[src/rtl/dht11_scheduler_if.sv]
// APB slave bundle for the DHT11 measurement scheduler register block.
interface dht11_scheduler_if;
    logic [31:0] PADDR;
    logic        PWRITE;
    logic        PSEL;
    logic        PENABLE;
    logic [31:0] PWDATA;
    logic [31:0] PRDATA;
    logic        PREADY;

    modport master (
        output PADDR, PWRITE, PSEL, PENABLE, PWDATA,
        input  PRDATA, PREADY
    );

    modport slave (
        input  PADDR, PWRITE, PSEL, PENABLE, PWDATA,
        output PRDATA, PREADY
    );
endinterface

[src/rtl/dht11_scheduler.sv]
// DHT11 measurement scheduler: APB registers, ms prescaler, periodic/one-shot
// triggering with timeout, bounded retries and result latching.
module dht11_scheduler #(
    parameter int unsigned TICK_DIV     = 100_000,
    parameter int unsigned MAX_RETRY    = 3,
    parameter int unsigned RETRY_GAP_MS = 1000
) (
    input  logic                    PCLK,
    input  logic                    PRESET,
    dht11_scheduler_if.slave        bus,
    output logic                    meas_start,
    input  logic                    meas_done,
    input  logic                    meas_ok,
    input  logic [13:0]             humidity,
    input  logic [13:0]             temperature,
    output logic                    irq
);

    localparam int unsigned PRE_W      = (TICK_DIV > 1) ? $clog2(TICK_DIV) : 1;
    localparam int unsigned GAP_W      = (RETRY_GAP_MS > 0) ? $clog2(RETRY_GAP_MS + 1) : 1;
    localparam int unsigned TRY_W      = $clog2(MAX_RETRY + 2);
    localparam int unsigned MIN_PERIOD = 2000;

    localparam logic [4:0] A_CTRL    = 5'h00;
    localparam logic [4:0] A_PERIOD  = 5'h04;
    localparam logic [4:0] A_TIMEOUT = 5'h08;
    localparam logic [4:0] A_STATUS  = 5'h0C;
    localparam logic [4:0] A_HUM     = 5'h10;
    localparam logic [4:0] A_TEMP    = 5'h14;
    localparam logic [4:0] A_SAMPLE  = 5'h18;
    localparam logic [4:0] A_ERRCNT  = 5'h1C;

    typedef enum logic [1:0] {
        IDLE    = 2'd0,
        MEASURE = 2'd1,
        GAP     = 2'd2
    } state_t;

    state_t             state_q, state_d;
    logic [PRE_W-1:0]   pre_cnt;
    logic               tick;
    logic [15:0]        period_cnt;
    logic [7:0]         to_cnt;
    logic [GAP_W-1:0]   gap_cnt;
    logic [TRY_W-1:0]   try_cnt, try_nxt;

    logic               en_q, irq_en_q;
    logic [15:0]        period_q;
    logic [7:0]         timeout_q;
    logic               valid_q, err_q, irq_pend_q;
    logic [3:0]         att_q;
    logic [13:0]        hum_q, temp_q;
    logic [15:0]        sample_q, errcnt_q;

    logic               acc, wr;
    logic [4:0]         addr;
    logic               wr_ctrl, wr_period, wr_timeout, wr_status;
    logic               oneshot, abort;
    logic [15:0]        eff_period;
    logic [7:0]         eff_timeout;
    logic               start, success, fail, final_fail;
    logic [31:0]        rdata;
    logic               unused_bits;

    // APB access decode; zero wait states
    assign acc         = bus.PSEL & bus.PENABLE;
    assign wr          = acc & bus.PWRITE;
    assign addr        = bus.PADDR[4:0];
    assign bus.PREADY  = acc & ~PRESET;
    assign wr_ctrl     = wr && (addr == A_CTRL);
    assign wr_period   = wr && (addr == A_PERIOD);
    assign wr_timeout  = wr && (addr == A_TIMEOUT);
    assign wr_status   = wr && (addr == A_STATUS);
    assign oneshot     = wr_ctrl & bus.PWDATA[1];
    assign abort       = wr_ctrl & bus.PWDATA[3];
    assign unused_bits = ^{bus.PADDR[31:5], bus.PWDATA[31:16]};

    assign eff_period  = (period_q < 16'(MIN_PERIOD)) ? 16'(MIN_PERIOD) : period_q;
    assign eff_timeout = (timeout_q == 8'd0) ? 8'd1 : timeout_q;
    assign try_nxt     = try_cnt + TRY_W'(1);

    assign meas_start  = (state_q == MEASURE);
    assign irq         = irq_pend_q & irq_en_q;

    // Free-running 1 ms prescaler
    assign tick = (pre_cnt == PRE_W'(TICK_DIV - 1));

    always_ff @(posedge PCLK or posedge PRESET) begin
        if (PRESET)    pre_cnt <= '0;
        else if (tick) pre_cnt <= '0;
        else           pre_cnt <= pre_cnt + PRE_W'(1);
    end

    always_ff @(posedge PCLK or posedge PRESET) begin
        if (PRESET) state_q <= IDLE;
        else        state_q <= state_d;
    end

    // Next state and completion events; a result beats a same-cycle timeout
    always_comb begin
        state_d    = state_q;
        start      = 1'b0;
        success    = 1'b0;
        fail       = 1'b0;
        final_fail = 1'b0;
        case (state_q)
            IDLE: begin
                if (oneshot || (en_q && (period_cnt >= eff_period))) begin
                    start   = 1'b1;
                    state_d = MEASURE;
                end
            end
            MEASURE: begin
                if (abort) begin
                    state_d = IDLE;
                end else if (meas_done) begin
                    if (meas_ok) begin
                        success = 1'b1;
                        state_d = IDLE;
                    end else begin
                        fail = 1'b1;
                    end
                end else if (to_cnt >= eff_timeout) begin
                    fail = 1'b1;
                end
                if (fail) begin
                    if (32'(try_nxt) <= MAX_RETRY) begin
                        state_d = GAP;
                    end else begin
                        final_fail = 1'b1;
                        state_d    = IDLE;
                    end
                end
            end
            GAP: begin
                if (abort)                                  state_d = IDLE;
                else if (gap_cnt >= GAP_W'(RETRY_GAP_MS))   state_d = MEASURE;
            end
            default: state_d = IDLE;
        endcase
    end

    // ms timers; timeout and gap timers restart every time their state is entered
    always_ff @(posedge PCLK or posedge PRESET) begin
        if (PRESET) begin
            period_cnt <= '0;
            to_cnt     <= '0;
            gap_cnt    <= '0;
            try_cnt    <= '0;
        end else begin
            if (start || wr_period || !en_q)      period_cnt <= '0;
            else if ((state_q == IDLE) && tick)   period_cnt <= period_cnt + 16'd1;

            if (state_q != MEASURE)               to_cnt <= '0;
            else if (tick)                        to_cnt <= to_cnt + 8'd1;

            if (state_q != GAP)                   gap_cnt <= '0;
            else if (tick)                        gap_cnt <= gap_cnt + GAP_W'(1);

            if (start)                            try_cnt <= '0;
            else if (fail)                        try_cnt <= try_nxt;
        end
    end

    // Control/status registers and latched results
    always_ff @(posedge PCLK or posedge PRESET) begin
        if (PRESET) begin
            en_q       <= 1'b0;
            irq_en_q   <= 1'b0;
            period_q   <= 16'(MIN_PERIOD);
            timeout_q  <= 8'd50;
            valid_q    <= 1'b0;
            err_q      <= 1'b0;
            irq_pend_q <= 1'b0;
            att_q      <= '0;
            hum_q      <= '0;
            temp_q     <= '0;
            sample_q   <= '0;
            errcnt_q   <= '0;
        end else begin
            if (wr_ctrl) begin
                en_q     <= bus.PWDATA[0];
                irq_en_q <= bus.PWDATA[2];
            end
            if (wr_period)  period_q  <= bus.PWDATA[15:0];
            if (wr_timeout) timeout_q <= bus.PWDATA[7:0];

            if (success) begin
                hum_q   <= humidity;
                temp_q  <= temperature;
                valid_q <= 1'b1;
                err_q   <= 1'b0;
                att_q   <= 4'(try_nxt);
                if (sample_q != 16'hFFFF) sample_q <= sample_q + 16'd1;
            end
            if (final_fail) begin
                err_q <= 1'b1;
                att_q <= 4'(try_nxt);
                if (errcnt_q != 16'hFFFF) errcnt_q <= errcnt_q + 16'd1;
            end

            if (success || final_fail)            irq_pend_q <= 1'b1;
            else if (wr_status && bus.PWDATA[3])  irq_pend_q <= 1'b0;
        end
    end

    // Read mux, driven only during a read access phase
    always_comb begin
        rdata = '0;
        if (acc && !bus.PWRITE) begin
            case (addr)
                A_CTRL:    rdata = 32'({irq_en_q, 1'b0, en_q});
                A_PERIOD:  rdata = 32'(period_q);
                A_TIMEOUT: rdata = 32'(timeout_q);
                A_STATUS:  rdata = 32'({att_q, irq_pend_q, err_q, valid_q, (state_q != IDLE)});
                A_HUM:     rdata = 32'(hum_q);
                A_TEMP:    rdata = 32'(temp_q);
                A_SAMPLE:  rdata = 32'(sample_q);
                A_ERRCNT:  rdata = 32'(errcnt_q);
                default:   rdata = '0;
            endcase
        end
    end

    assign bus.PRDATA = rdata;

endmodule

[src/flat_wrapper.sv]
// flat-port wrapper written by rule: the top's interface ports become plain ports
module dht11_scheduler_flat 
#(
    parameter int unsigned TICK_DIV     = 100_000,
    parameter int unsigned MAX_RETRY    = 3,
    parameter int unsigned RETRY_GAP_MS = 1000
)
  (PCLK, PRESET, meas_start, meas_done, meas_ok, humidity, temperature, irq, bus_PADDR, bus_PWRITE, bus_PSEL, bus_PENABLE, bus_PWDATA, bus_PRDATA, bus_PREADY);
  dht11_scheduler_if bus_i ();
  input  logic PCLK;
  input  logic PRESET;
  output logic meas_start;
  input  logic meas_done;
  input  logic meas_ok;
  input  logic [13:0] humidity;
  input  logic [13:0] temperature;
  output logic irq;
  input wire logic [$bits(bus_i.PADDR)-1:0] bus_PADDR;
  input wire logic [$bits(bus_i.PWRITE)-1:0] bus_PWRITE;
  input wire logic [$bits(bus_i.PSEL)-1:0] bus_PSEL;
  input wire logic [$bits(bus_i.PENABLE)-1:0] bus_PENABLE;
  input wire logic [$bits(bus_i.PWDATA)-1:0] bus_PWDATA;
  output wire logic [$bits(bus_i.PRDATA)-1:0] bus_PRDATA;
  output wire logic [$bits(bus_i.PREADY)-1:0] bus_PREADY;
  assign bus_i.PADDR = bus_PADDR;
  assign bus_i.PWRITE = bus_PWRITE;
  assign bus_i.PSEL = bus_PSEL;
  assign bus_i.PENABLE = bus_PENABLE;
  assign bus_i.PWDATA = bus_PWDATA;
  assign bus_PRDATA = bus_i.PRDATA;
  assign bus_PREADY = bus_i.PREADY;
  dht11_scheduler #(.TICK_DIV(TICK_DIV), .MAX_RETRY(MAX_RETRY), .RETRY_GAP_MS(RETRY_GAP_MS)) u_core (.PCLK(PCLK), .PRESET(PRESET), .bus(bus_i), .meas_start(meas_start), .meas_done(meas_done), .meas_ok(meas_ok), .humidity(humidity), .temperature(temperature), .irq(irq));
endmodule
[config.mk]
export PLATFORM = asap7
export DESIGN_NAME = dht11_scheduler_flat
export DESIGN_NICKNAME = d
export VERILOG_FILES = /design/src/rtl/dht11_scheduler_if.sv /design/src/rtl/dht11_scheduler.sv /design/src/flat_wrapper.sv
export SDC_FILE = /design/constraint.sdc
export NUM_CORES = 1
export LEC_CHECK = 0
export ABC_AREA = 1
export BUFFER_PORTS_ARGS = -buffer_cell BUFx2_ASAP7_75t_R
export CAP_MARGIN = 30
export CORE_MARGIN = 1
export CORE_UTILIZATION = 45
export CORNER = TC
export CTS_BUF_LIST = BUFx2_ASAP7_75t_R BUFx4_ASAP7_75t_R BUFx8_ASAP7_75t_R
export DETAILED_ROUTE_END_ITERATION = 10
export GPL_TIMING_DRIVEN = 1
export HOLD_SLACK_MARGIN = 2.0
export PLACE_DENSITY = 0.75
export SLEW_MARGIN = 10
export SYNTH_ARGS = -nofsm -noshare
export SYNTH_HDL_FRONTEND = slang
export SYNTH_SLANG_ARGS = --single-unit
export TNS_END_PERCENT = 1
[constraint.sdc]
# times in ps, capacitances in fF
create_clock -name PCLK -period 1440 [get_ports PCLK]
set_input_delay 288 -clock PCLK [delete_from_list [all_inputs] [get_ports PCLK]]
set_output_delay 288 -clock PCLK [all_outputs]
set_load 2 [all_outputs]
Word level (Yosys, flattened, before mapping):

Index checks and enable logic that the tools add are counted.

* word-level logic and storage cells: 125
* register bits: 149
* input port bits: 99
* output and inout port bits: 35

* muxes and demuxes: 43
* $lt $le $gt $ge: 5
* reductions and logical operators: 27
* add/subtract/negate cells: 7
* bitwise operators: 7
* equality and inequality tests: 18

Operators by type and width (number)
* 16-bit case mux with 8 select lines: 1
* 16-bit by 1-bit adder with 16-bit output, second input constant: 3
* 16-bit two-way mux: 3
* 32-bit two-way mux: 1
* 16-bit inequality test, second input constant: 2
* 8-bit two-way mux: 3
* 5-bit equality test, second input constant: 4
* 10-bit two-way mux: 2
* 1-bit two-way mux: 19
* 17-bit by 1-bit adder with 17-bit output, second input constant: 1
* 17-bit equality test, second input constant: 1
* 17-bit two-way mux: 1
* 16-bit >= comparator: 1
* 16-bit by 11-bit < comparator with 1-bit output, second input constant: 1
* 2-bit two-way mux: 8
* 2-bit nonzero test: 7
* 10-bit by 1-bit adder with 10-bit output, second input constant: 1
* 5-bit by 4-bit equality test with 1-bit output, second input constant: 2
* 10-bit >= comparator, second input constant: 1
* 8-bit by 1-bit adder with 8-bit output, second input constant: 1
* 8-bit >= comparator: 1
* 1-bit logical AND: 8
* 8-bit zero test: 1
* 4-bit two-way mux: 2
* other kinds (19): 32

Longest topological paths before layout:

Gate-level depths: netlist of run 1.

* depth after elaboration: 11
* mapped depth: 14
* mapped depth without buffers: 13

Worst setup path before layout of run 1:

Ideal clock, no wire load.

* path type: input -> output
* start point: in PRESET
* end point: out bus_PREADY
* path buffers: 0
* slack: 294.0 ps
* data required time: 1152.0 ps
* stages on the path: 2
* arrival time: 858.0 ps
* path through: INVx1 AND3x1

* cells in the longest elaborated chain, start to end: 2

RTL lines
* start: declaration: RTL line flat_wrapper.sv:11 `input logic PRESET;`
* 1-bit inverter: RTL line dht11_scheduler.sv:69 `assign bus.PREADY = acc & ~PRESET;`
* 1-bit bitwise AND: RTL line dht11_scheduler.sv:69
* end: declaration: RTL line flat_wrapper.sv:24 `output wire logic [$bits(bus_i.PREADY)-1:0] bus_PREADY;`

Every way passes these cells.

Worst setup path after layout of run 1:

* start point: in bus_PADDR[0]
* end point: out bus_PRDATA[0]

* cells in the longest elaborated chain, start to end: 3

RTL lines
* start: declaration: RTL line flat_wrapper.sv:18 `input wire logic [$bits(bus_i.PADDR)-1:0] bus_PADDR;`
* 5-bit equality test (tied with other cells): RTL line dht11_scheduler.sv:211 `case (addr)`
* 16-bit case mux with 8 select lines (*): RTL line dht11_scheduler.sv:211
* 32-bit two-way mux (*): RTL line dht11_scheduler.sv:210 `if (acc && !bus.PWRITE) begin`
* end: declaration: RTL line flat_wrapper.sv:23 `output wire logic [$bits(bus_i.PRDATA)-1:0] bus_PRDATA;`

Mark *: on every way between the ends. The rest lies on a longest branch, timed or not.

==> results of run 1 <==
cell families (layout without fill, tap and decap cells):
kind of cell / count (synthesis) / count (layout) / share of synthesized area
other: 2 / 164 / 0.000644
AND/OR/NAND/NOR: 355 / 355 / 0.263
adder cells (fa/ha/maj): 1 / 1 / 0.000966
XOR/XNOR: 54 / 54 / 0.0637
buffers and inverters: 210 / 275 / 0.0825
AO/OA/AOI/OAI: 224 / 224 / 0.176
flip-flops: 148 / 148 / 0.413
power groups by stage:
| stage | registers (mW) | clock network, mW | logic [mW] |
|---|---|---|---|
| floorplan | 0.136 | 0 | 0.0942 |
| global placement | 0.137 | 0 | 0.105 |
| detailed placement | 0.137 | 0 | 0.106 |
| CTS | 0.135 | 0.102 | 0.107 |
| global route | 0.136 | 0.106 | 0.113 |
| finish | 0.135 | 0.101 | 0.107 |
cell type report:
| cell class | count | area share |
|---|---|---|
| inverter | 165 | 0.0480 |
| multi-input combinational | 634 | 0.445 |
| clock inverter | 12 | 0.0102 |
| tie | 164 | 0.0466 |
| clock buffer | 20 | 0.0223 |
| tap | 128 | 0.0243 |
| sequential | 148 | 0.365 |
| timing repair buffer | 78 | 0.0389 |
worst max-delay path by stage:
stage | startpoint | to | slack, ps | cells past startpoint
after CTS | bus_PADDR[1] | bus_PRDATA[0] | 558 | 10
after floorplan | PRESET | bus_PREADY | 294 | 2
final | bus_PADDR[0] | bus_PRDATA[0] | 556 | 10
after global routing | bus_PADDR[1] | bus_PRDATA[0] | 545 | 10
after global placement | bus_PADDR[0] | bus_PRDATA[0] | 563 | 10
after detailed placement | bus_PADDR[1] | bus_PRDATA[0] | 559 | 10
worst max-delay path: stages:
cell and delay, ps:
BUFx2_ASAP7_75t_R 18, NOR2x2_ASAP7_75t_R 16, INVx1_ASAP7_75t_R 14, OR3x1_ASAP7_75t_R 35
NOR2x1_ASAP7_75t_R 83, AO22x1_ASAP7_75t_R 55, AO21x1_ASAP7_75t_R 19, OR3x1_ASAP7_75t_R 16
OA21x2_ASAP7_75t_R 22, BUFx2_ASAP7_75t_R 22
per-layer routing:
metal / vias to the layer above / global-route usage / wire (um)
M7: - / 0 / 0
M5: 0 / 0.0211 / 86
M3: 536 / 0.191 / 1410
M2: 5168 / 0.203 / 944
M1: 3503 / - / -
M4: 92 / 0.0201 / 258
M6: 0 / 0 / 0
metrics by stage:
stage,util,setup WS [ps],area (sq um),std cells,hold slack [ps]
CTS,0.512,558,153,1348,54.3
detailed placement,0.496,559,148,1316,52.4
floorplan,-,294,143,1156,50.9
global route,0.514,545,154,1349,57.0
global placement,0.496,563,148,1316,52.2
finish,0.514,556,154,1349,54.3
registers in the layout, summed over array words and instances, names as in the netlist, 10 cells and up:
signal / cells
u_core.pre_cnt: 17
u_core.errcnt_q: 16
u_core.period_cnt: 16
u_core.period_q: 16
u_core.sample_q: 16
u_core.hum_q: 14
u_core.temp_q: 14
u_core.gap_cnt: 10
cells in the mapped netlist, drive strengths merged, types with 2 or more instances:
master     number  area (sq um)
XNOR2           8          1.28
OAI22           4         0.583
AND2           29          2.65
NOR2          108          10.6
AND4           13          1.33
OR3            14          1.22
NOR3            5         0.802
AOI211          2         0.350
AO32           15          1.75
DFFASRHQN     148          56.1
OR4             7         0.714
BUF            45          3.88
NAND3          20          3.34
AND5            4         0.467
AOI21          25          2.92
AO22           12          1.57
XOR2           46          7.38
AO21           89          7.79
AND3           70          6.15
AO221          12          1.75
INV           165          7.33
OA21           26          2.65
NAND2          83          8.31
OAI21          38          4.43
OR2             2         0.175
==> qor.tcl, run 1 <==
set qor(setup-violations-final) 0
set qor(yosys_warnings) 1
set qor(hold_violations) 0
set qor(groute.usage.overall) 0.0893
set qor(post-route-period-util) 0.614
set qor(nFillCells) 1522
set qor(timing.setup.tns_ps) 0
set qor(peak_supply_drop_uv) 1110
set qor(fp-row-count) 64
set qor(clock-skew-final_ps) 5.53
set qor(post_cts.repair.setup_buffers) 0
set qor(die-width_um) 19.4
set qor(power_leakage_nw) 110
set qor(yosys_register_bits) 148
set qor(outcome) {finished clean}
set qor(cts.htree.levels) 4
set qor(rsz0062_at_grt) {no}
set qor(ctsResizeCount) 0
set qor(max-cap-violations) 0
set qor(cts-root-to-sink-buffers) 2
set qor(power_density_nw_per_um2) 2230
set qor(final_net_count) 1307
set qor(dr_pass1_iterations) 4
set qor(cts_sinks) 148
set qor(mostFrequentLayoutCells) {INVx1_ASAP7_75t_R (158), DFFASRHQNx1_ASAP7_75t_R (148), TIEHIx1_ASAP7_75t_R (148)}
set qor(synth_top_flop_cell) {DFFASRHQNx1_ASAP7_75t_R}
set qor(clock-root-buffer) {BUFx4_ASAP7_75t_R}
set qor(clkPwrFrac) 0.295
set qor(grt_first_pass_wirelength_um) 4270
set qor(cell_internal_power_uw) 213
set qor(grt_max_degree) 65
set qor(ant_nets) 0
set qor(globalRoute.totalOverflow) 0
set qor(power.share.sequential) 0.392
set qor(drcViolationCount) 0
set qor(dp_hpwl_um) 2030
set qor(routedWlPerCell_um) 2.00
set qor(worstPathArrival_ps) 596
set qor(sw_frac_of_total) 0.380
set qor(core-area_sq_um) 300
set qor(port_buffers) 74
set qor(antennaDiodeCount) 0
set qor(worst-slew-pin-transition_ps) 257
set qor(postRouteWirelength_um) 2700
set qor(place.gp.congestion) 0.561
set qor(hp-start) {u_core.pre_cnt[0]$_DFF_PP0_}
set qor(worstSetupStartpointType) {input pin}
set qor(worstHoldPathCells) 0
set qor(netlist_instances) 994
set qor(layout-area-overhead-vs-synth_pct) 13.2
set qor(comb_power_share) 0.313
set qor(switching_power_uw) 130
set qor(worstReg2RegEnd) {u_core.sample_q[3]$_DFFE_PP0P_}
set qor(rr_worst_depth) 10
set qor(sequential_cell_area_sq_um) 56.1
set qor(origin_of_the_critical_flop_to_flop_path) {u_core.state_q[1]$_DFFE_PP0P_}
set qor(finalCriticalPeriod_ps) 884
set qor(cts_tree) {built}
set qor(footprint_of_the_multi_input_gates_sq_um) 68.5
set qor(worstSetupPathType) {input pin to primary output}
set qor(worst_ep_required_time_ps) 1152
set qor(worst_skew_pair.late_latency_ps) 80
set qor(layout_cell_share_with_drive_strength_beyond_1) 0.220
set qor(critical_path.max_fanout) 28
set qor(drt-vias-per-instance) 6.89
set qor(min_delay_worst_endpoint) {u_core.pre_cnt[0]$_DFF_PP0_}
set qor(fin_total_pwr_uw) 343
set qor(max_slew_margin) 0.195
set qor(detail_route.iter0.violations) 163
set qor(synth_seq_area_share) 0.413
set qor(pin_count) 134
set qor(distinct_cell_type_count_after_synthesis) 38
set qor(mostFrequentLayoutCell) {INVx1_ASAP7_75t_R}
set qor(cts_hold_buffers) 0
set qor(path_clk_slew_ps) 18
set qor(synth.avg_cell_area_sq_um) 0.137
set qor(first_global_vias) 8585
set qor(setup.reg_to_reg.worst_slack_ps) 882
set qor(dr_total_vias) 9299
set qor(dieHeight_um) 19.4
set qor(end_kind) {primary output}
set qor(floorplan.initialDensity) 0.454
set qor(share_of_async_settable_or_async_resettable_flops_after_synthesis) 1.00
set qor(hold_path.class) {flop to flop}
set qor(fmax_ghz) 1.13
set qor(netlist_area_sq_um) 136
set qor(floorplan.die_area_sq_um) 375
set qor(cts_inserted_buffers) 17
set qor(finalMaxSlewViolations) 0
Power figures use the tool's default switching activity.
==> inputs of run 2 (changes only) <==
ABC_AREA = 0   (was 1)
PLACE_DENSITY = 0.76   (was 0.75)
clock period = 890 ps   (was 1440 ps; I/O delays follow)
==> qor.tcl, run 2 <==
set qor(pin_count) 134 ;# unchanged
set qor(floorplan.die_area_sq_um) 345 ;# was 375 sq um
set qor(post_cts.repair.setup_buffers) 0 ;# unchanged
set qor(m3_length_um) 1220 ;# was 1410 um
set qor(comb_power_share) 0.127 ;# was 0.313
set qor(cell_internal_power_uw) 251 ;# was 213 uW
set qor(peak_supply_drop_uv) 1480 ;# was 1110 uV
set qor(ctsResizeCount) 0 ;# unchanged
set qor(first_global_vias) 7691 ;# was 8,585
set qor(worstPathArrival_ps) 441 ;# was 596 ps
set qor(nFillCells) 1318 ;# was 1,522
set qor(grt_max_degree) 112 ;# was 65
set qor(critPathCapture) {bus_PRDATA[8]} ;# was bus_PRDATA[0]
set qor(power_leakage_nw) 111 ;# was 110 nW
set qor(hold_slack_ps) 55.4 ;# was 54.3 ps
set qor(netlist_top_cells_area) {DFFASRHQNx1_ASAP7_75t_R (45%), XNOR2x2_ASAP7_75t_R (5.7%), OA21x2_ASAP7_75t_R (5.2%)} ;# was DFFASRHQNx1_ASAP7_75t_R (41%), AO21x1_ASAP7_75t_R (5.7%), NOR2x1_ASAP7_75t_R (5.7%)
set qor(dpl_cell_area_sq_um) 136 ;# was 148 sq um
set qor(rr_worst_depth) 7 ;# was 10
set qor(max-cap-violations) 0 ;# unchanged
set qor(critical_path.slowest_cell) {OR3x1_ASAP7_75t_R} ;# was NOR2x1_ASAP7_75t_R
set qor(floorplan.initialDensity) 0.454 ;# about the same
set qor(groute.usage.overall) 0.0897 ;# was 0.0893
set qor(worstPathCellList) {BUFx2, INVx1, OR3x1, OR3x1, OA22x2, OA211x2, NOR2x1, BUFx2} ;# was BUFx2, NOR2x2, INVx1, OR3x1, NOR2x1, AO22x1, AO21x1, OR3x1, OA21x2, BUFx2
set qor(timing.setup.tns_ps) 0 ;# unchanged
set qor(origin_of_the_critical_flop_to_flop_path) {u_core.pre_cnt[0]$_DFF_PP0_} ;# was u_core.state_q[1]$_DFFE_PP0P_
set qor(synth.most_common_cell) {DFFASRHQNx1_ASAP7_75t_R} ;# was INVx1_ASAP7_75t_R
set qor(die-width_um) 18.6 ;# was 19.4 um
set qor(setup.reg_to_reg.worst_slack_ps) 474 ;# was 882 ps
set qor(critical_path.startpoint) {bus_PADDR[2]} ;# was bus_PADDR[0]
set qor(worst_ep_required_time_ps) 712 ;# was 1152 ps
set qor(distinct_cell_type_count_after_synthesis) 43 ;# was 38
set qor(worstSetupStartpointType) {input pin} ;# unchanged
set qor(route.layer.m2.wl_um) 931 ;# was 944 um
set qor(wl_m4_um) 278 ;# was 258 um
set qor(synth_fa_ha_area_frac) 0.00213 ;# was 0.000966
set qor(worst_skew_pair.late_latency_ps) 82 ;# was 80 ps
set qor(dominant_combinational_cell_family_by_area_after_synthesis) {simple AND/OR/NAND/NOR gates} ;# unchanged
set qor(dr_pass1_iterations) 4 ;# unchanged
set qor(critical_path.max_fanout) 16 ;# was 28
set qor(detail_route.iter0.violations) 281 ;# was 163
set qor(post-route-period-util) 0.695
set qor(outcome) {finished clean} ;# unchanged
set qor(worst-slew-pin-transition_ps) 260 ;# was 257 ps
set qor(port_buffers) 74 ;# unchanged
set qor(sw_frac_of_total) 0.325 ;# was 0.380
set qor(end_kind) {primary output} ;# unchanged
set qor(cts-root-to-sink-buffers) 2 ;# unchanged
set qor(synth_compound_gate_area_share) 0.192 ;# was 0.176
set qor(cts.htree.levels) 4 ;# unchanged
set qor(cts_tree) {built} ;# unchanged
set qor(clkPwrFrac) 0.426 ;# was 0.295
set qor(netlist_area_sq_um) 123 ;# was 136 sq um
set qor(final_net_count) 1116 ;# was 1,307
set qor(largest_register_ff_count) 17 ;# unchanged
set qor(synthDominantCellAreaShare) 0.454 ;# was 0.413
set qor(grt_first_pass_wirelength_um) 3960 ;# was 4270 um
set qor(synth_seq_area_share) 0.454 ;# was 0.413
set qor(dp_hpwl_um) 1800 ;# was 2030 um
set qor(rsz0062_at_grt) {no} ;# unchanged
set qor(postRouteWirelength_um) 2500 ;# was 2700 um
set qor(finalCoreUtilization) 0.521 ;# was 0.514
set qor(post-route-cell-area_sq_um) 142 ;# was 154 sq um
set qor(place.gp.congestion) 0.565 ;# was 0.561
set qor(cp_slowest_stage_delay_ps) 74 ;# was 83 ps
set qor(cts_sinks) 148 ;# unchanged
set qor(dieHeight_um) 18.6 ;# was 19.4 um
set qor(synth-simple-area-share) 0.213 ;# was 0.263
set qor(registers.top_by_ff_count) {u_core.pre_cnt} ;# unchanged
set qor(synth_area_leader_cell) {DFFASRHQNx1_ASAP7_75t_R} ;# unchanged
set qor(path_clk_slew_ps) 19 ;# was 18 ps
set qor(power_density_nw_per_um2) 2630 ;# was 2230 nW/um^2
set qor(layout-area-overhead-vs-synth_pct) 14.9 ;# was 13.2%
set qor(cts_hold_buffers) 0 ;# unchanged
set qor(finalCriticalPeriod_ps) 619
set qor(synth.avg_cell_area_sq_um) 0.152 ;# was 0.137 sq um
set qor(yosys_warnings) 1 ;# unchanged
set qor(synth.cells.most_frequent) {DFFASRHQNx1_ASAP7_75t_R (148), INVx1_ASAP7_75t_R (72), NAND2x1_ASAP7_75t_R (71)} ;# was INVx1_ASAP7_75t_R (159), DFFASRHQNx1_ASAP7_75t_R (148), AO21x1_ASAP7_75t_R (89), NOR2x1_ASAP7_75t_R (89), AND3x1_ASAP7_75t_R (68)
set qor(setup-violations-final) 0 ;# unchanged
set qor(worstSetupPathType) {input pin to primary output} ;# unchanged
set qor(post_synth_xor_area_fraction) 0.0808 ;# was 0.0637
set qor(synth_top_flop_cell) {DFFASRHQNx1_ASAP7_75t_R} ;# unchanged
set qor(clock-skew-final_ps) 6.47 ;# was 5.53 ps
set qor(finalMaxSlewViolations) 0 ;# unchanged
set qor(antennaDiodeCount) 0 ;# unchanged
set qor(share_of_async_settable_or_async_resettable_flops_after_synthesis) 1.00 ;# unchanged
set qor(power.share.sequential) 0.447 ;# was 0.392
set qor(layout_cell_share_with_drive_strength_beyond_1) 0.348 ;# was 0.220
set qor(hold_path.class) {flop to flop} ;# unchanged
set qor(cts_inserted_buffers) 17 ;# unchanged
set qor(routedWlPerCell_um) 2.17 ;# was 2.00 um
set qor(drcViolationCount) 0 ;# unchanged
set qor(sequential_cell_area_sq_um) 56.1 ;# unchanged
set qor(hold_violations) 0 ;# unchanged
set qor(fmax_ghz) 1.62
set qor(globalRoute.totalOverflow) 0 ;# unchanged
set qor(ant_nets) 0 ;# unchanged
set qor(drt-vias-per-instance) 7.30 ;# was 6.89
set qor(yosys_register_bits) 148 ;# unchanged
set qor(max_slew_margin) 0.186 ;# was 0.195
set qor(footprint_of_the_multi_input_gates_sq_um) 60.2 ;# was 68.5 sq um
set qor(fp-row-count) 61 ;# was 64
set qor(core-area_sq_um) 272 ;# was 300 sq um
set qor(switching_power_uw) 121 ;# was 130 uW
set qor(dr_total_vias) 8409 ;# was 9,299
set qor(clock-root-buffer) {BUFx4_ASAP7_75t_R} ;# unchanged
set qor(worstReg2RegEnd) {u_core.pre_cnt[16]$_DFF_PP0_} ;# was u_core.sample_q[3]$_DFFE_PP0P_
set qor(mostFrequentLayoutCells) {DFFASRHQNx1_ASAP7_75t_R (148), TIEHIx1_ASAP7_75t_R (148), BUFx2_ASAP7_75t_R (75)} ;# was INVx1_ASAP7_75t_R (158), DFFASRHQNx1_ASAP7_75t_R (148), TIEHIx1_ASAP7_75t_R (148)
set qor(netlist_instances) 813 ;# was 994
-- run 2: power groups by stage --
| stage | logic, mW | registers, mW | clock network (mW) |
|---|---|---|---|
| 3_3_place_gp | 0.0457 | 0.170 | 0 |
| 3_5_place_dp | 0.0461 | 0.171 | 0 |
| 2_1_floorplan | 0.0390 | 0.169 | 0 |
| 5_1_grt | 0.0500 | 0.167 | 0.167 |
| 4_1_cts | 0.0463 | 0.167 | 0.160 |
| 6_report | 0.0473 | 0.167 | 0.159 |
-- run 2: area by class of cell --
cell class                 instances  share of cell area
tap                              122              0.0251
multi-input combinational        537               0.424
timing repair buffer              77              0.0427
clock inverter                    14              0.0188
clock buffer                      18              0.0210
inverter                          72              0.0225
sequential                       148               0.395
tie                              164              0.0506
-- run 2: logic make-up (layout without fill, tap and decap cells) --
logic type / count (synthesis) / count (layout)
AO/OA/AOI/OAI: 196 / 196
XOR/XNOR: 62 / 62
adder cells (fa/ha/maj): 2 / 2
buffers and inverters: 126 / 181
flip-flops: 148 / 148
other: 2 / 164
AND/OR/NAND/NOR: 277 / 277
-- run 2: stage by stage --
stage               setup slack, ps  std cells  power (mW)
floorplan                       135        975       0.208
global placement                276       1119       0.216
detailed placement              274       1119       0.217
CTS                             273       1151       0.373
global route                    264       1152       0.384
finish                          271       1152       0.373
-- run 2: worst min-delay path by stage --
| stage | start | endpoint | cells past startpoint |
|---|---|---|---|
| CTS | u_core.valid_q$_DFFE_PP0P_ | u_core.valid_q$_DFFE_PP0P_ | 1 |
| global placement | u_core.valid_q$_DFFE_PP0P_ | u_core.valid_q$_DFFE_PP0P_ | 1 |
| global route | u_core.valid_q$_DFFE_PP0P_ | u_core.valid_q$_DFFE_PP0P_ | 1 |
| floorplan | u_core.valid_q$_DFFE_PP0P_ | u_core.valid_q$_DFFE_PP0P_ | 1 |
| detailed placement | u_core.valid_q$_DFFE_PP0P_ | u_core.valid_q$_DFFE_PP0P_ | 1 |
| finish | u_core.valid_q$_DFFE_PP0P_ | u_core.valid_q$_DFFE_PP0P_ | 1 |
-- run 2: worst max-delay path, delay by kind of cell --
kind / cells / cell delay (ps)
and+or+nand+nor: 3 / 122
buffers and inverters: 3 / 52
AOI/OAI and AO/OA: 2 / 86
-- run 2: routing by layer --
layer / global-route usage / share of wire
M2: 0.216 / 0.37
M3: 0.176 / 0.49
M4: 0.0284 / 0.11
M5: 0.0209 / 0.026
M6: 0 / 0
M7: 0 / 0
==> inputs of run 3 (changes only) <==
PLACE_DENSITY = 0.78   (was 0.76)
clock period = 505 ps   (was 890 ps; I/O delays follow)
==> qor.tcl, run 3 (same netlist as run 2, synthesis figures left out) <==
set qor(hold_violations) 0 ;# unchanged
set qor(post-route-period-util) 0.918
set qor(die-width_um) 18.6 ;# unchanged
set qor(largest_register_ff_count) 17 ;# unchanged
set qor(clock-skew-final_ps) 8.07 ;# was 6.47 ps
set qor(pin_count) 134 ;# unchanged
set qor(setup-violations-final) 0 ;# unchanged
set qor(finalMaxSlewViolations) 0 ;# unchanged
set qor(worstSetupStartpointType) {input pin} ;# unchanged
set qor(route.layer.m2.wl_um) 897 ;# was 931 um
set qor(cts-root-to-sink-buffers) 2 ;# unchanged
set qor(finalCriticalPeriod_ps) 464
set qor(power_leakage_nw) 112 ;# was 111 nW
set qor(cts_inserted_buffers) 17 ;# unchanged
set qor(number_of_standard_cells_in_the_layout_taps_in_and_fillers_out) 1158 ;# was 1,152
set qor(grt_first_pass_wirelength_um) 3960 ;# about the same
set qor(post-place-cells) 1126 ;# was 1,119
set qor(first_global_vias) 7657 ;# was 7,691
set qor(cts_sinks) 148 ;# unchanged
set qor(routedWlPerCell_um) 2.18 ;# was 2.17 um
set qor(port_buffers) 74 ;# unchanged
set qor(final_net_count) 1122 ;# was 1,116
set qor(floorplan.initialDensity) 0.454 ;# unchanged
set qor(worstSetupPathType) {input pin to primary output} ;# unchanged
set qor(postRouteWirelength_um) 2530 ;# was 2500 um
set qor(worst_skew_pair.late_latency_ps) 83 ;# was 82 ps
set qor(setup.reg_to_reg.worst_slack_ps) 86 ;# was 474 ps
set qor(critical_path.max_fanout) 16 ;# unchanged
set qor(top_layer_used) {M5} ;# unchanged
set qor(floorplan.die_area_sq_um) 345 ;# unchanged
set qor(nFillCells) 1363 ;# was 1,318
set qor(globalRoute.totalOverflow) 0 ;# unchanged
set qor(mostFrequentLayoutCells) {DFFASRHQNx1_ASAP7_75t_R (148), TIEHIx1_ASAP7_75t_R (148), BUFx2_ASAP7_75t_R (75)} ;# unchanged
set qor(path_clk_slew_ps) 24 ;# was 19 ps
set qor(dp_hpwl_um) 1860 ;# was 1800 um
set qor(antennaDiodeCount) 0 ;# unchanged
set qor(hold_path.class) {input pin to flop} ;# was flop to flop
set qor(footprint_of_the_multi_input_gates_sq_um) 60.2 ;# unchanged
set qor(outcome) {finished clean} ;# unchanged
set qor(ant_nets) 0 ;# unchanged
set qor(wl_m4_um) 337 ;# was 278 um
set qor(sequential_cell_area_sq_um) 56.1 ;# unchanged
set qor(core-area_sq_um) 272 ;# unchanged
set qor(m3_length_um) 1240 ;# was 1220 um
set qor(finalCoreUtilization) 0.523 ;# was 0.521
set qor(place.gp.congestion) 0.582 ;# was 0.565
set qor(post_cts.repair.setup_buffers) 0 ;# unchanged
set qor(worst_ep_required_time_ps) 404 ;# was 712 ps
set qor(dr_total_vias) 8446 ;# was 8,409
set qor(max-cap-violations) 0 ;# unchanged
set qor(worst-slew-pin-transition_ps) 218 ;# was 260 ps
set qor(timing.setup.tns_ps) 0 ;# unchanged
set qor(dieHeight_um) 18.6 ;# unchanged
set qor(clock-root-buffer) {BUFx4_ASAP7_75t_R} ;# unchanged
set qor(fin_total_pwr_uw) 657 ;# was 373 uW
set qor(dr_pass1_iterations) 4 ;# unchanged
set qor(cts_hold_buffers) 0 ;# unchanged
set qor(detail_route.iter0.violations) 264 ;# was 281
set qor(grt_max_degree) 87 ;# was 112
set qor(groute.usage.overall) 0.0903 ;# was 0.0897
set qor(cts_tree) {built} ;# unchanged
set qor(ctsResizeCount) 0 ;# unchanged
set qor(drt-vias-per-instance) 7.29 ;# was 7.30
set qor(max_slew_margin) 0.318 ;# was 0.186
set qor(peak_supply_drop_uv) 2990 ;# was 1480 uV
set qor(drcViolationCount) 0 ;# unchanged
set qor(fp-row-count) 61 ;# unchanged
set qor(registers.top_by_ff_count) {u_core.pre_cnt} ;# unchanged
set qor(fmax_ghz) 2.16
set qor(worstPathArrival_ps) 363 ;# was 441 ps
set qor(end_kind) {primary output} ;# unchanged
set qor(power_density_nw_per_um2) 4620 ;# was 2630 nW/um^2
set qor(layout_cell_share_with_drive_strength_beyond_1) 0.351 ;# was 0.348
set qor(cts.htree.levels) 4 ;# unchanged
set qor(rsz0062_at_grt) {no} ;# unchanged
set qor(layout-area-overhead-vs-synth_pct) 15.2 ;# was 14.9%
run 3: worst max-delay path, stage by stage:
cell and delay (ps):
BUFx2_ASAP7_75t_R 19, INVx1_ASAP7_75t_R 9, OR3x1_ASAP7_75t_R 38, OR3x1_ASAP7_75t_R 72, OA22x2_ASAP7_75t_R 47, OA211x2_ASAP7_75t_R 37, NOR2x1_ASAP7_75t_R 11, BUFx2_ASAP7_75t_R 24
run 3: cell type report:
class	count	area share
timing repair buffer	83	0.0447
tap	122	0.0250
clock buffer	18	0.0209
multi-input combinational	537	0.423
sequential	148	0.394
inverter	72	0.0224
clock inverter	14	0.0192
tie	164	0.0504
run 3: per-layer routing:
metal | GRT usage | vias up
M4 | 0.0336 | 58
M3 | 0.180 | 548
M1 | - | 3091
M7 | 0 | -
M2 | 0.214 | 4749
M5 | 0.0169 | 0
M6 | 0 | 0
run 3: worst paths after layout:
check                                                 start                              end  depth (start not counted)
worst max-delay path                           bus_PADDR[2]                    bus_PRDATA[9]                          8
worst min-delay path                         bus_PWDATA[13]  u_core.period_q[13]$_DFFE_PP0P_                          2
worst max register to register  u_core.pre_cnt[0]$_DFF_PP0_     u_core.pre_cnt[16]$_DFF_PP0_                          7
worst min register to register   u_core.valid_q$_DFFE_PP0P_       u_core.valid_q$_DFFE_PP0P_                          1
max in group asynchronous                            PRESET     u_core.temp_q[9]$_DFFE_PP0P_                          3
min in group asynchronous                            PRESET   u_core.period_q[2]$_DFFE_PP0P_                          2
run 3: report_power, final:
group	internal, mW	leakage, nW	switching, mW
logic	0.0376	79.7	0.0453
clock network	0.130	5.79	0.151
registers	0.276	26.4	0.0173
total	0.443	112	0.214
run 3: per-stage QoR:
| stage | worst slack (ps) | hold WS, ps | area, sq um |
|---|---|---|---|
| global placement | 42.9 | 55.1 | 137 |
| detailed placement | 42.2 | 55.3 | 137 |
| finish | 41.2 | 37.3 | 142 |
| floorplan | 103 | 53.1 | 131 |
| CTS | 42.6 | 38.6 | 142 |
| global route | 34.6 | 33.4 | 142 |
